[config.mk]
export PLATFORM = ihp-sg13g2
export DESIGN_NAME = umi_mux_arbiter
export DESIGN_NICKNAME = d
export VERILOG_FILES = /design/src/rtl/umi_arb_pkg.sv /design/src/rtl/umi_arb_pick.sv /design/src/rtl/umi_mux_arbiter.sv
export SDC_FILE = /design/constraint.sdc
export NUM_CORES = 1
export LEC_CHECK = 0
export ABC_AREA = 1
export BUFFER_PORTS_ARGS = -buffer_cell sg13g2_buf_4
export CAP_MARGIN = 25
export CORE_ASPECT_RATIO = 1.1
export CORE_MARGIN = 17
export CORE_UTILIZATION = 50
export CTS_BUF_LIST = sg13g2_buf_16
export DETAILED_ROUTE_END_ITERATION = 10
export PLACE_DENSITY_LB_ADDON = 0.3
export SLEW_MARGIN = 20
export SYNTH_ARGS = -nofsm -noshare
export SYNTH_HDL_FRONTEND = slang
export SYNTH_HIERARCHICAL = 1
export SYNTH_SLANG_ARGS = --single-unit
[constraint.sdc]
create_clock -name clk -period 5.7 [get_ports clk]
set_input_delay 1.14 -clock clk [delete_from_list [all_inputs] [get_ports clk]]
set_output_delay 1.14 -clock clk [all_outputs]
set_load 0.005 [all_outputs]
[src/rtl/umi_arb_pkg.sv]
// Shared definitions for the UMI mux arbiter.
//   ARB_*       : arbitration mode encodings carried on arbmode
//   arb_state_e : transaction sequencer state (IDLE arbitrates, LOCK holds grant)
package umi_arb_pkg;

  localparam logic [1:0] ARB_PRIO = 2'b00;
  localparam logic [1:0] ARB_AGED = 2'b01;
  localparam logic [1:0] ARB_RR   = 2'b10;
  localparam logic [1:0] ARB_RSVD = 2'b11;

  typedef enum logic {
    IDLE = 1'b0,
    LOCK = 1'b1
  } arb_state_e;

endpackage

[src/rtl/umi_arb_pick.sv]
// Combinational picker: one-hot of the first asserted request found when
// scanning upward from ptr_i and wrapping from N-1 back to 0.
// With ptr_i = 0 this is a plain lowest-index priority picker.
//   req_i : request vector
//   ptr_i : starting index of the scan
//   gnt_o : one-hot winner, or zero when no request is set
module umi_arb_pick #(
  parameter int N    = 4,
  parameter int SELW = $clog2(N)
) (
  input  logic [N-1:0]    req_i,
  input  logic [SELW-1:0] ptr_i,
  output logic [N-1:0]    gnt_o
);

  logic found;

  always_comb begin
    gnt_o = '0;
    found = 1'b0;
    for (int k = 0; k < N; k++) begin
      if (!found && req_i[(int'(ptr_i) + k) % N]) begin
        gnt_o[(int'(ptr_i) + k) % N] = 1'b1;
        found = 1'b1;
      end
    end
  end

endmodule

[src/rtl/umi_mux_arbiter.sv]
// Transaction-aware arbiter/sequencer for an N:1 UMI mux. A grant chosen in
// IDLE is held from the first accepted beat until the EOM beat is accepted.
//   clk, reset          : clock, asynchronous active-high reset
//   arbmode             : 00 priority, 01 aged priority, 10/11 round robin
//   arbmask             : 1 = requester may not win a new grant
//   in_valid, in_eom    : per-input valid and end-of-message bit
//   in_ready            : per-input ready (grant & out_ready)
//   out_ready/out_valid : downstream handshake
//   grant, sel          : one-hot and binary select of the datapath input
//   locked              : high while a multi-beat transaction is in flight
module umi_mux_arbiter
  import umi_arb_pkg::*;
#(
  parameter int N    = 4,
  parameter int AGE  = 16,
  parameter int AGEW = $clog2(AGE + 1),
  parameter int SELW = $clog2(N)
) (
  input  logic            clk,
  input  logic            reset,
  input  logic [1:0]      arbmode,
  input  logic [N-1:0]    arbmask,
  input  logic [N-1:0]    in_valid,
  input  logic [N-1:0]    in_eom,
  output logic [N-1:0]    in_ready,
  input  logic            out_ready,
  output logic            out_valid,
  output logic [N-1:0]    grant,
  output logic [SELW-1:0] sel,
  output logic            locked
);

  localparam logic [AGEW-1:0] AGE_MAX = AGEW'(AGE);

  arb_state_e      state_q;
  logic [N-1:0]    lock_grant_q;
  logic [SELW-1:0] rr_ptr_q, rr_ptr_d;
  logic [AGEW-1:0] age_q [N];
  logic [AGEW-1:0] age_d [N];

  logic [N-1:0]    elig, aged_elig, main_gnt, aged_gnt, arb_gnt;
  logic [SELW-1:0] main_ptr;
  logic            use_aged;
  logic            hs, eom;

  assign elig = in_valid & ~arbmask;

  always_comb begin
    for (int i = 0; i < N; i++) begin
      aged_elig[i] = elig[i] && (age_q[i] == AGE_MAX);
    end
  end

  // Mode decode: round robin moves the scan start, aged mode lets any
  // requester that hit the threshold pre-empt the plain priority choice.
  always_comb begin
    main_ptr = '0;
    use_aged = 1'b0;
    case (arbmode)
      ARB_PRIO: main_ptr = '0;
      ARB_AGED: use_aged = |aged_elig;
      ARB_RR,
      ARB_RSVD: main_ptr = rr_ptr_q;
      default:  main_ptr = '0;
    endcase
  end

  umi_arb_pick #(.N(N), .SELW(SELW)) u_pick_main (
    .req_i (elig),
    .ptr_i (main_ptr),
    .gnt_o (main_gnt)
  );

  umi_arb_pick #(.N(N), .SELW(SELW)) u_pick_aged (
    .req_i (aged_elig),
    .ptr_i ('0),
    .gnt_o (aged_gnt)
  );

  assign arb_gnt = use_aged ? aged_gnt : main_gnt;

  // Grant is combinational in IDLE for zero-latency arbitration; gating with
  // reset keeps every output low for the whole time reset is asserted.
  assign grant     = reset ? '0 : ((state_q == LOCK) ? lock_grant_q : arb_gnt);
  assign out_valid = |(in_valid & grant);
  assign in_ready  = grant & {N{out_ready}};
  assign hs        = out_valid & out_ready;
  assign eom       = |(in_eom & grant);
  assign locked    = (state_q == LOCK);

  always_comb begin
    sel = '0;
    for (int i = 0; i < N; i++) begin
      if (grant[i]) sel = sel | SELW'(i);
    end
  end

  // Transaction sequencer
  always_ff @(posedge clk or posedge reset) begin
    if (reset) begin
      state_q      <= IDLE;
      lock_grant_q <= '0;
    end else begin
      case (state_q)
        IDLE: begin
          if (hs && !eom) begin
            state_q      <= LOCK;
            lock_grant_q <= grant;
          end
        end
        LOCK: begin
          if (hs && eom) begin
            state_q      <= IDLE;
            lock_grant_q <= '0;
          end
        end
        default: begin
          state_q      <= IDLE;
          lock_grant_q <= '0;
        end
      endcase
    end
  end

  // Round-robin pointer advances past the winner only when a txn completes.
  always_comb begin
    rr_ptr_d = rr_ptr_q;
    if (hs && eom) begin
      rr_ptr_d = (sel == SELW'(N - 1)) ? '0 : sel + 1'b1;
    end
  end

  // Age counters run in every mode so switching to aged mode sees real ages.
  always_comb begin
    for (int i = 0; i < N; i++) begin
      age_d[i] = age_q[i];
      if (hs && grant[i]) begin
        age_d[i] = '0;
      end else if (in_valid[i] && !grant[i] && (age_q[i] != AGE_MAX)) begin
        age_d[i] = age_q[i] + 1'b1;
      end
    end
  end

  always_ff @(posedge clk or posedge reset) begin
    if (reset) begin
      rr_ptr_q <= '0;
      for (int i = 0; i < N; i++) age_q[i] <= '0;
    end else begin
      rr_ptr_q <= rr_ptr_d;
      for (int i = 0; i < N; i++) age_q[i] <= age_d[i];
    end
  end

endmodule

Word-level counts from Yosys, hierarchy flattened

Cells that the tools add are included.

Bits of input ports: 17
Memories: 0
Output and inout port bits: 12
ROM bits: 0
Bits in latches: 0
Word-level logic and storage cells: 157
Register bits: 27
Memory bits (writable): 0

Multipliers: 0
Div/mod/pow operators: 0
$add $sub $neg: 8
Mux-type cells: 56
Bitwise gates (word level): 13
Equal/unequal tests: 14
Magnitude comparators: 8
Reduce and logical (&&, ||, !) cells: 51
Shifts and indexed selects: 0

Operator list:

| operator                                                           | count |
|---|---|
| two-way mux 4 bit                                                  | 10 |
| two-way mux 5 bit                                                  | 8 |
| logical AND 1 bit                                                  | 28 |
| two-way mux 1 bit                                                  | 22 |
| adder 5 x 1 -> 5 bit (second input constant)                       | 4 |
| equality test 5 bit (second input constant)                        | 4 |
| inequality test 5 bit (second input constant)                      | 4 |
| bitwise AND 4 bit                                                  | 4 |
| less-than comparator 3 x 4 -> 1 bit (second input constant)        | 3 |
| bitwise OR 4 bit                                                   | 3 |
| OR reduction 4 bit                                                 | 3 |
| logical NOT 1 bit                                                  | 11 |
| two-way mux 2 bit                                                  | 5 |
| greater-or-equal comparator 3 x 1 -> 1 bit (second input constant) | 3 |
| binary-select mux 1 bit (select 2 bit)                             | 4 |
| demux 1 bit (select 2 bit)                                         | 4 |
| case mux 4 bit (2 select lines)                                    | 1 |
| nonzero test 2 bit                                                 | 4 |
| OR reduction 2 bit                                                 | 4 |
| equality test 2 bit (second input constant)                        | 3 |
| adder 2 x 1 -> 2 bit (second input constant)                       | 2 |
| adder 2 bit (second input constant)                                | 2 |
| inverter 4 bit                                                     | 1 |
| bitwise AND 1 bit (first input constant)                           | 3 |
| other kinds (10)                                                   | 10 |

Depth between registers and ports, before layout

Gate-level depths: netlist (run 1).

Depth in word-level cells: 26
Gate-level depth with buffers: 23
Mapped depth without buffers: 22

Hierarchy

The synthesis (run 1) kept the hierarchy.

By module, submodules not included:

| module                     | instances | seq. area each (µm²) | cells an instance | area an instance (µm²) |
|---|---|---|---|---|
| umi_mux_arbiter            | 1         | 1322.7               | 242               | 3137.1 |
| umi_arb_pick (u_pick_main) | 1         | 0.0                  | 63                | 640.5 |
| umi_arb_pick (u_pick_aged) | 1         | 0.0                  | 62                | 518.9 |

Least setup slack after synthesis (run 1)

No wires, ideal clock.

Kind: input to output
From: input port arbmask[1]
To: output port out_valid
Path slack: 2245 ps
Buffers on the path: 0
Data arrival time: 2315 ps
Stages: 18
Required time: 4560 ps
Cells stage by stage: nand2b_1 > nor3_2 > nand2_2 > nand2_1 > nand2_1 > nand2_2 > nand2_1 > nor2_1 > nor2b_1 > nand3_1 > nand3_1 > nand2_1 > nor2_1 > nor2_2 > nand2_1 > o21ai_1 > nor2_2 > inv_1

Elaborated cells on any way between the ends: 47
Classes of those cells: mux: 27; bitwise: 6; reduce/logical: 14

RTL lines:

| item                            | RTL line              | RTL |
|---|---|---|
| start: declaration              | umi_mux_arbiter.sv:22 | `input logic [N-1:0] arbmask,` |
| inverter 4 bit                  | umi_mux_arbiter.sv:46 | `assign elig = in_valid & ~arbmask;` |
| bitwise AND 4 bit               | umi_mux_arbiter.sv:46 |  |
| logical AND 1 bit               | umi_mux_arbiter.sv:50 | `aged_elig[i] = elig[i] && (age_q[i] == AGE_MAX);` |
| net aged_elig[1]                | umi_mux_arbiter.sv:41 | `logic [N-1:0] elig, aged_elig, main_gnt, aged_gnt, arb_gnt;` |
| logical AND 1 bit               | umi_arb_pick.sv:22    | `if (!found && req_i[(int'(ptr_i) + k) % N]) begin` |
| two-way mux 2 bit               | umi_arb_pick.sv:22    |  |
| two-way mux 3 bit               | umi_arb_pick.sv:22    |  |
| two-way mux 4 bit               | umi_arb_pick.sv:22    |  |
| net aged_gnt[1]                 | umi_mux_arbiter.sv:41 |  |
| two-way mux 4 bit               | umi_mux_arbiter.sv:80 | `assign arb_gnt = use_aged ? aged_gnt : main_gnt;` |
| two-way mux 4 bit (2 in series) | umi_mux_arbiter.sv:84 | `assign grant = reset ? '0 : ((state_q == LOCK) ? lock_grant_q : arb_gnt);` |
| net grant[1]                    | umi_mux_arbiter.sv:28 | `output logic [N-1:0] grant,` |
| bitwise AND 4 bit               | umi_mux_arbiter.sv:85 | `assign out_valid = \|(in_valid & grant);` |
| OR reduction 4 bit              | umi_mux_arbiter.sv:85 |  |
| end: declaration                | umi_mux_arbiter.sv:27 | `output logic out_valid,` |

The timed path passes the listed nets, and every way through them passes these cells. The select of a mux whose other input is x is not followed.

Worst setup path in the final report (run 1)

From: input port arbmode[1]
To: output port out_valid

Word-level cells in the longest chain between the ends: 21
Elaborated cells on any way between the ends: 67
Classes of those cells: add/sub: 3; order compare: 8; eq/ne: 3; mux: 31; bitwise: 7; reduce/logical: 15

Ends and longest elaborated chain:

| item                                                                                                                    | RTL line                               | RTL |
|---|---|---|
| start: declaration                                                                                                      | umi_mux_arbiter.sv:21                  | `input logic [1:0] arbmode,` |
| equality test 2 bit                                                                                                     | umi_mux_arbiter.sv:59                  | `case (arbmode)` |
| OR reduction 2 bit *                                                                                                    | umi_mux_arbiter.sv:59                  |  |
| two-way mux 2 bit *                                                                                                     | umi_mux_arbiter.sv:59                  |  |
| net main_ptr[0]                                                                                                         | umi_mux_arbiter.sv:42                  | `logic [SELW-1:0] main_ptr;` |
| adder 2 x 1 -> 2 bit                                                                                                    | umi_arb_pick.sv:22, umi_arb_pick.sv:23 |  |
| OR reduction 2 bit (no source line)                                                                                     | --                                     |  |
| bitwise AND 1 bit (no source line)                                                                                      | --                                     |  |
| less-than comparator 3 x 4 -> 1 bit (implied by the code) or greater-or-equal comparator 3 x 1 -> 1 bit (tied branches) | umi_arb_pick.sv:23                     | `gnt_o[(int'(ptr_i) + k) % N] = 1'b1;` |
| [6 not listed]                                                                                                          | --                                     |  |
| two-way mux 4 bit                                                                                                       | umi_arb_pick.sv:22                     |  |
| bitwise OR 4 bit (no source line)                                                                                       | --                                     |  |
| two-way mux 4 bit *                                                                                                     | umi_arb_pick.sv:22                     |  |
| net main_gnt[3]                                                                                                         | umi_mux_arbiter.sv:41                  |  |
| two-way mux 4 bit *                                                                                                     | umi_mux_arbiter.sv:80                  |  |
| two-way mux 4 bit * (2 in series)                                                                                       | umi_mux_arbiter.sv:84                  |  |
| bitwise AND 4 bit *                                                                                                     | umi_mux_arbiter.sv:85                  |  |
| OR reduction 4 bit *                                                                                                    | umi_mux_arbiter.sv:85                  |  |

Mark *: on every way through the listed nets, which the timed path passes. The rest lies on a longest branch. The select of a mux whose other input is x is not followed.

==> metrics.txt, run 1 <==
status complete, no violations; Tightest Pin Transition 0.262 ns; share of cells above drive strength 1 0.227; CP bufs+invs 6; Pre-antenna DRT Iters 4; Core Rows 25; clk slew on worst S/H paths 0.02 ns; Area Overhead vs Synth 16.6%; CP Max Fanout 8; largest area contributor in the netlist dfrbpq_1; Slew headroom 0.896; delay-heaviest family, CP simple AND/OR/NAND/NOR gates; min Tclk post-route 4.12 ns; Initial Util 0.518; final hold vios 0; LEAKAGE 230 nW; non-filler instance count after layout 422; Taps Inserted 0; Power Dens Cells 190 mW/mm^2; Setup TNS Final 0 ns; core box area 0.00830 mm^2; hpwl dp 6610 um; CP Launch Type primary input; largest net degree at the start of global routing 9; Slew Limit Fails 0; clk root buf buf_16; Max-Cap Viols 0; slowest CP cell o21ai_1; clock latency on the worst-skew pair 0.14 ns; worst path arrival time 2.98 ns; via/cell ratio 5.50; residual DRC count 0; FF+latch count, synth 27; grt ovf 0; CTS tree built; GR Util All Layers 0.0717; max-fanout violation count 0; wl on Metal2 4650 um; DRT iter0 DRCs 171; Metal3 routed WL 3040 um; vias in the first global route 2,313; antenna fix cells 0; WL/cell 18.9 um; initial antenna violation count 0; WS Path Type in2out; WL Metal4 268 um; Cells after DPL 416; Die X 122 um; Seq/Total Area, Yosys 0.308; top cells by area, synth dfrbpq_1 31%, nand2_1 15%, nand3_1 9.5%, nor2_1 7.4%, nand2_2 6.1%; Port Buffer Count 28; Fmax 243 MHz; synthesized area 0.00430 mm^2; num ports 29; share of the synthesized area in the top cell type 0.308; WHS 0.289 ns; skew final 0.00142 ns; # clock sinks 27; Post-Syn Area per Cell 11.7 um^2; global placement routability congestion 0.493; vias 2,323; Req. time, crit path 4.56 ns; period utilisation layout 0.722; most frequent CP cell nand2_2; setup repair bufs after CTS 0; H-Tree Depth 2; endpoint class of the critical path output pin; crit-path max cell delay 0.22 ns; final wirelength 7960 um; antenna-violating nets left 0; Die Footprint 0.0161 mm^2; Post-Synthesis Cells 367; CTS Buffer Depth 2; hold buffer count at cts 0; first-pass GRT wire length 13,400 um; RSZ-0062 raised after global routing false; final setup violation count 0; crit path cell chain buf_4 -> nand2_1 -> inv_1 -> buf_1 -> inv_8 -> nand2_2 -> nand2_2 -> nand2_1 -> nand2_2 -> nor2_2 -> nand3_1 -> nand3_1 -> nand2_1 -> nand3_1 -> nand2_2 -> o21ai_1 -> nor2_2 -> inv_1 -> buf_4; CTS buffer count 5; Synth cell types 25; Worst VDD drop 1690 uV; Layout Nets 440; Die Ht 131 um; synth warn 5; post-CTS sizing 0; Hold Crit Class reg2reg
worst reg2reg max path, delay by kind of cell (launching register included):
family          cells  stage delay (ns)
simple gates       15             1.34
buf+inv             3             0.38
flops               1             0.18
compound gates      1             0.22
final cells by class:
type / count / area [um^2]
Clock buffer: 5 / 227
Sequential cell: 27 / 1320
Fill cell: 492 / 3290
Inverter: 43 / 270
Clock inverter: 1 / 5.44
Timing Repair Buffer: 35 / 457
Tie cell: 17 / 123
Multi-Input combinational cell: 294 / 2610
layout by cell type, fill, tap and decap left out, types with 7 or more instances in the layout:
cell type and count:
tielo 17, buf_1 7, buf_4 28, nor3_1 20, nand2_2 24, inv_2 10, nand3_1 45, nor2_1 44
nand2_1 86, nor2b_1 18, inv_1 32, o21ai_1 7, nand2b_1 7, nor2_2 15, dfrbpq_1 27
logic make-up after synthesis:
kind of cell | count (synthesis) | synth area share
AOI/OAI and AO/OA | 12 | 0.0253
xor gates and xnor gates | 6 | 0.0203
other | 1 | 0.00169
and+or+nand+nor | 276 | 0.561
buffers and inverters | 45 | 0.0840
DFF | 27 | 0.308
power breakdown:
group          switching [mW]  internal [mW]
Combinational           0.192          0.150
Sequential             0.0431          0.383
Clock                  0.0537          0.128
Total                   0.289          0.661
sequential cells by signal (all words and copies together) (netlist names):
register,count
age_q,20
lock_grant_q,4
locked,1
rr_ptr_q,2
worst paths after layout:
| path | cells after the start | from | slack (ns) | endpoint |
|---|---|---|---|---|
| worst min register to register | 2 | rr_ptr_q[0]$_DFFE_PP0P_ | 0.29 | rr_ptr_q[0]$_DFFE_PP0P_ |
| min in group asynchronous | 2 | reset | 1.34 | locked$_DFF_PP0_ |
| max in group asynchronous | 4 | reset | 3.88 | age_q[0]$_DFFE_PP0P_ |
| worst min-delay path | 2 | rr_ptr_q[0]$_DFFE_PP0P_ | 0.29 | rr_ptr_q[0]$_DFFE_PP0P_ |
| worst max-delay path | 19 | arbmode[1] | 1.58 | out_valid |
| worst max register to register | 19 | rr_ptr_q[0]$_DFFE_PP0P_ | 3.47 | rr_ptr_q[0]$_DFFE_PP0P_ |
Yosys cell counts:
cell type,number
nand2_1,86
nand3_1,45
nor2_1,44
inv_1,31
dfrbpq_1,27
nand2_2,24
nor3_1,20
nor2b_1,18
nor2_2,15
inv_2,10
nand2b_1,7
o21ai_1,7
a21oi_1,5
nor2b_2,5
nor3_2,5
xor2_1,4
and2_1,2
buf_16,2
nand2b_2,2
nand4_1,2
xnor2_1,2
inv_4,1
inv_8,1
nor4_1,1
tielo,1
routing by layer:
layer	vias to the layer above	global-route usage	part of all wire
Metal5	-	0	0
Metal4	0	0.00141	0.034
Metal3	52	0.100	0.38
Metal2	1003	0.194	0.58
Metal1	1268	-	-
through the flow:
step	utilization	instance area, um^2	power, mW	setup slack (ns)
6_report	0.604	5010	0.950	1.58
5_1_grt	0.604	5010	1.01	1.39
4_1_cts	0.604	5010	0.953	1.58
3_5_place_dp	0.576	4780	0.767	1.59
3_3_place_gp	0.576	4780	0.756	1.65
2_1_floorplan	-	4410	0.675	2.25
Power figures use the tool's default switching activity.
==> run 2, diff against run 1 <==
==> constraint.sdc (replaced) <==
create_clock -name clk -period 3.8 [get_ports clk]
set_input_delay 0.76 -clock clk [delete_from_list [all_inputs] [get_ports clk]]
set_output_delay 0.76 -clock clk [all_outputs]
set_load 0.005 [all_outputs]
==> run 2 against run 1 <==
Against the previous run:
- first-iteration DRC count is 11% higher
- sequential share of layout area stayed put
- critical endpoint unchanged
- register-to-register slack worse by 1.9 ns
- largest power group unchanged
- critical path depth stayed put
- power is 50% higher
- clock power is 50% higher
- via count is 0.47% higher
- cell count stayed put
- count of clock-buffer cells in the layout stayed put
- highest routed layer is now Metal5
- largest cell class unchanged
- design area stayed put
- global-route usage is 0.15 points lower
==> metrics.txt, run 2 (synthesis gave the netlist of run 1 again) <==
first-pass GRT wire length 13,100 um (-2.0%); WS Path Type in2out; max-fanout violation count 0 (unchanged); PnR worst setup slack 0.419 ns (-1.16 ns); final hold vios 0 (unchanged); Slew Limit Fails 0 (unchanged); CP Max Fanout 8 (unchanged); Reg-to-Reg End rr_ptr_q[0]$_DFFE_PP0P_; Max-Cap Viols 0 (unchanged); CTS Buffer Depth 2 (unchanged); largest net degree at the start of global routing 9 (unchanged); global placement routability congestion 0.493 (about the same); post-CTS sizing 0 (unchanged); CTS buffer count 5 (unchanged); vias in the first global route 2,285 (-1.2%); clk root buf buf_16; setup repair bufs after CTS 0 (unchanged); most frequent CP cell nand2_1; antenna-violating nets left 0 (unchanged); antenna fix cells 0 (unchanged); Setup TNS Final 0 ns (unchanged); GR Util All Layers 0.0701 (-0.00153); grt ovf 0 (unchanged); biggest regs age_q (20), lock_grant_q (4), rr_ptr_q (2); crit path cell chain buf_4 -> nand2_1 -> inv_1 -> buf_1 -> inv_8 -> nand2_2 -> nand2_1 -> nand2_1 -> nand2_2 -> nor2_2 -> nand3_1 -> nand3_1 -> nand2_1 -> nand3_1 -> nand2_2 -> o21ai_1 -> nor2_2 -> inv_1 -> buf_4; Taps Inserted 0 (unchanged); CP Launch Type primary input; Hold Crit Class reg2reg; CP bufs+invs 6 (unchanged); core box area 0.00830 mm^2 (unchanged); share of cells above drive strength 1 0.227 (unchanged); hpwl dp 6540 um (-1.1%); via/cell ratio 5.53 (+0.47%); most frequent cells in the layout 86 x nand2_1, 45 x nand3_1, 44 x nor2_1; delay-heaviest family, CP simple AND/OR/NAND/NOR gates; RSZ-0062 raised after global routing false; Die Footprint 0.0161 mm^2 (unchanged); placed cell areas 0.00478 mm^2 (unchanged); crit-path max cell delay 0.23 ns (about the same); clock latency on the worst-skew pair 0.13 ns (about the same); R2R depth 19 (unchanged); max reg flops 20 (unchanged); skew final 0.00137 ns (-0.0000469 ns); Core Rows 25 (unchanged); LEAKAGE 232 nW (+0.86%); period utilisation layout 0.890; final wirelength 7860 um (-1.3%); initial antenna violation count 0 (unchanged); CTS tree built; endpoint class of the critical path output pin; Worst VDD drop 3620 uV (+110%); most common cell after layout, fill and taps aside nand2_1; design area 0.00501 mm^2 (unchanged); Initial Util 0.518 (unchanged); Top reg by flops age_q; vias 2,334 (+0.47%); Slew headroom 0.906 (+0.0101); min Tclk post-route 3.38 ns; post-layout util 0.604 (unchanged); Req. time, crit path 3.04 ns (-1.52 ns); Cells after DPL 416 (unchanged); WL/cell 18.6 um (-1.3%); Power Dens Cells 284 mW/mm^2 (+50%); fill count 476 (-3.3%); Tightest Pin Transition 0.237 ns (-0.0253 ns); worst path arrival time 2.62 ns (-0.36 ns); Worst Hold Endpoint rr_ptr_q[0]$_DFFE_PP0P_; num ports 29 (unchanged); non-filler instance count after layout 422 (unchanged); Port Buffer Count 28 (unchanged); Die X 122 um (unchanged); # clock sinks 27 (unchanged); Fmax 296 MHz; clk slew on worst S/H paths 0.02 ns (about the same); Pre-antenna DRT Iters 4 (unchanged); DRT iter0 DRCs 190 (+11%); slowest CP cell o21ai_1; status complete, no violations; worst flop-to-flop path startpoint rr_ptr_q[0]$_DFFE_PP0P_; hold_sp rr_ptr_q[0]$_DFFE_PP0P_; Placement Setup Slack 0.459 ns (-1.13 ns); Area Overhead vs Synth 16.6% (unchanged); H-Tree Depth 2 (unchanged); Worst Hold Depth 2 (unchanged); Layout Nets 440 (unchanged); hold buffer count at cts 0 (unchanged); residual DRC count 0 (unchanged); final setup violation count 0 (unchanged); Worst R2R Setup Slack 1.53 ns (-1.94 ns); Die Ht 131 um (unchanged)
==> run 2: cell counts in the layout (fill, tap and decap cells not counted) <==
No cell type changed its count.
==> run 2: cell type report <==
cell class	instances	area, um^2	share of cell area
multi-input combinational	294	2610	0.520
sequential	27	1320	0.264
inverter	43	270	0.0539
timing repair buffer	35	457	0.0912
clock buffer	5	227	0.0453
clock inverter	1	5.44	0.00109
tie	17	123	0.0246
==> run 2: stage by stage <==
| step | hold WS, ns | total power, mW |
|---|---|---|
| 2_1_floorplan | 0.266 | 1.01 |
| 3_5_place_dp | 0.280 | 1.15 |
| 3_3_place_gp | 0.278 | 1.13 |
| 6_report | 0.285 | 1.42 |
| 5_1_grt | 0.308 | 1.51 |
| 4_1_cts | 0.286 | 1.43 |
==> run 2: worst max path at each step <==
stage                from   endpoint  slack (ns)  cells after the start
4_1_cts        arbmode[1]  out_valid        0.45                     19
2_1_floorplan  arbmask[1]  out_valid        1.11                     18
5_1_grt        arbmode[1]  out_valid        0.24                     22
6_report       arbmode[1]  out_valid        0.42                     19
3_3_place_gp   arbmode[1]  out_valid        0.51                     20
3_5_place_dp   arbmode[1]  out_valid        0.46                     22
==> run 2: routing by layer <==
| layer | GRT usage | wire length, um | part of all wire | vias up |
|---|---|---|---|---|
| Metal1 | - | - | - | 1270 |
| Metal2 | 0.189 | 4480 | 0.57 | 1008 |
| Metal3 | 0.0999 | 3090 | 0.39 | 54 |
| Metal4 | 0 | 287 | 0.037 | 2 |
| Metal5 | 0 | 2 | 0.00025 | - |
==> run 2: where the power goes <==
part	internal (mW)	switching [mW]	total, mW
clock	0.192	0.0805	0.273
combinational	0.225	0.288	0.512
sequential	0.574	0.0647	0.639
total	0.991	0.433	1.42
==> run 2: worst register-to-register path, stage delays in order (launching register included) <==
cell and delay (ns):
dfrbpq_1 0.18, nand2_1 0.05, inv_1 0.11, buf_1 0.21, inv_8 0.06, nand2_2 0.03
nand2_1 0.07, nand2_1 0.06, nand2_2 0.06, nor2_2 0.13, nand3_1 0.10, nand3_1 0.07
nand2_1 0.06, nand3_1 0.07, nand2_2 0.15, o21ai_1 0.23, nor2_2 0.17, nor3_1 0.20
nand2b_1 0.09, nand2_1 0.04
==> run 3, diff against run 2 <==
--- a/config.mk
+++ b/config.mk
@@ -9,7 +9,7 @@
 export BUFFER_PORTS_ARGS = -buffer_cell sg13g2_buf_4
 export CAP_MARGIN = 25
 export CORE_ASPECT_RATIO = 1.1
-export CORE_MARGIN = 17
+export CORE_MARGIN = 18
 export CORE_UTILIZATION = 50
 export CTS_BUF_LIST = sg13g2_buf_16
 export DETAILED_ROUTE_END_ITERATION = 10
==> run 3 against run 2 <==
Against the previous run:
- critical path depth up 3
- clock power about the same
- wire length down 1.3%
- via count down 0.77%
- maximum frequency up 2.2%
- design area unchanged
- combinational power about the same
- largest cell class unchanged
- core utilization unchanged
- sequential cell count unchanged
- non-clock buffer count unchanged
- die area up 3.2%
==> metrics.txt, run 3 (synthesis gave the netlist of run 1 again) <==
status complete, no violations; CTS buffer count 5 (unchanged); antenna-violating nets left 0 (unchanged); hold buffer count at cts 0 (unchanged); post-CTS sizing 0 (unchanged); Layout Nets 440 (unchanged); final setup violation count 0 (unchanged); R2R depth 19 (unchanged); min Tclk post-route 3.31 ns (-0.0723 ns); largest net degree at the start of global routing 9 (unchanged); GR Util All Layers 0.0675 (-0.00258); CP endpoint out_valid; biggest regs age_q (20), lock_grant_q (4), rr_ptr_q (2); WS Path Type in2out; initial antenna violation count 0 (unchanged); global placement routability congestion 0.490 (-0.67%); Pre-antenna DRT Iters 4 (unchanged); period utilisation layout 0.871 (-0.0190); max reg flops 20 (unchanged); Worst VDD drop 3040 uV (-16%); Die Footprint 0.0166 mm^2 (+3.2%); hold_sp rr_ptr_q[1]$_DFFE_PP0P_; Power Dens Cells 284 mW/mm^2 (-0.16%); Die Ht 133 um (+1.5%); Top reg by flops age_q; Port Buffer Count 28 (unchanged); non-filler instance count after layout 422 (unchanged); Hold Crit Class reg2reg; crit-path max cell delay 0.21 ns (-0.02 ns); WL/cell 18.4 um (-1.3%); Worst R2R Setup Slack 1.59 ns (+0.06 ns); vias in the first global route 2,296 (+0.48%); slowest CP cell buf_1; Crit path depth 22 (+3); crit path cell chain buf_4 -> nand2_1 -> inv_1 -> buf_1 -> inv_8 -> nand2_2 -> nand2_1 -> nand2_1 -> nand2_2 -> nand2_1 -> nor2_1 -> nor2b_1 -> nand3_1 -> nand2_1 -> nand3_1 -> nand2_2 -> inv_2 -> nand2_1 -> o21ai_1 -> nor2_2 -> inv_1 -> buf_4; Area Overhead vs Synth 16.6% (unchanged); fill count 477 (+0.21%); delay-heaviest family, CP simple AND/OR/NAND/NOR gates; setup repair bufs after CTS 0 (unchanged); Tightest Pin Transition 0.233 ns (-0.00399 ns); Slew headroom 0.907 (+0.00159); LEAKAGE 231 nW (-0.51%); Initial Util 0.518 (unchanged); WHS 0.283 ns (-0.00159 ns); overall power 1.42 mW (-0.16%); RSZ-0062 raised after global routing false; grt ovf 0 (unchanged); antenna fix cells 0 (unchanged); Max-Cap Viols 0 (unchanged); CP bufs+invs 7 (+1); max-fanout violation count 0 (unchanged); CTS tree built; Critical Path Source arbmode[1]; Die X 124 um (+1.6%); CP Launch Type primary input; hpwl dp 6450 um (-1.4%); clk root buf buf_16; CTS Buffer Depth 2 (unchanged); skew final 0.00168 ns (+0.000314 ns); via/cell ratio 5.49 (-0.77%); Taps Inserted 0 (unchanged); worst flop-to-flop path startpoint rr_ptr_q[0]$_DFFE_PP0P_; num ports 29 (unchanged); Core Rows 25 (unchanged); Req. time, crit path 3.04 ns (about the same); share of cells above drive strength 1 0.227 (unchanged); Setup TNS Final 0 ns (unchanged); most frequent CP cell nand2_1; DRT iter0 DRCs 160 (-16%); Slew Limit Fails 0 (unchanged); most common cell after layout, fill and taps aside nand2_1; vias 2,316 (-0.77%); final hold vios 0 (unchanged); endpoint class of the critical path output pin; residual DRC count 0 (unchanged); first-pass GRT wire length 13,000 um (-0.65%); H-Tree Depth 2 (unchanged); Fmax 302 MHz (+2.2%); CP Max Fanout 8 (unchanged); worst path arrival time 2.55 ns (-0.07 ns); most frequent cells in the layout 86 x nand2_1, 45 x nand3_1, 44 x nor2_1; final wirelength 7750 um (-1.3%); Cells after DPL 416 (unchanged); clk slew on worst S/H paths 0.02 ns (about the same); Reg-to-Reg End rr_ptr_q[0]$_DFFE_PP0P_; # clock sinks 27 (unchanged); clock latency on the worst-skew pair 0.14 ns (about the same); core box area 0.00830 mm^2 (unchanged)
run 3: per-stage QoR:
stage                     utilization  area [um^2]  setup slack (ns)
final                           0.604         5010             0.491
after global routing            0.604         5010             0.264
after CTS                       0.604         5010             0.490
after detailed placement        0.576         4780             0.491
after global placement          0.576         4780             0.510
after floorplan                     -         4410              1.11
run 3: tightest hold or removal path: stages (launching register included):
cell and delay, ns:
dfrbpq_1 0.17, nand2_1 0.04, nand2_1 0.04
run 3: layout make-up:
type | count | area [um^2] | share of cell area
Multi-Input combinational cell | 294 | 2610 | 0.520
Clock buffer | 5 | 227 | 0.0453
Timing Repair Buffer | 35 | 457 | 0.0912
Tie cell | 17 | 123 | 0.0246
Sequential cell | 27 | 1320 | 0.264
Clock inverter | 1 | 5.44 | 0.00109
Inverter | 43 | 270 | 0.0539
run 3: worst min-delay path by stage:
stage	to	cells after the start	slack (ns)
floorplan	lock_grant_q[3]$_DFFE_PP0P_	2	0.27
global placement	lock_grant_q[0]$_DFFE_PP0P_	2	0.28
detailed placement	lock_grant_q[3]$_DFFE_PP0P_	2	0.28
CTS	rr_ptr_q[1]$_DFFE_PP0P_	2	0.29
global route	lock_grant_q[3]$_DFFE_PP0P_	2	0.30
finish	rr_ptr_q[1]$_DFFE_PP0P_	2	0.28
run 3: per-layer routing:
layer | global-route usage | vias to the layer above | wire [um]
Metal1 | - | 1270 | -
Metal2 | 0.185 | 1002 | 4510
Metal3 | 0.0973 | 44 | 3050
Metal4 | 0 | 0 | 198
Metal5 | 0 | - | 0
run 3: power by group:
group,internal (mW),total (mW),switching [mW]
Sequential,0.574,0.636,0.0620
Combinational,0.225,0.513,0.288
Clock,0.192,0.273,0.0809
Total,0.991,1.42,0.431
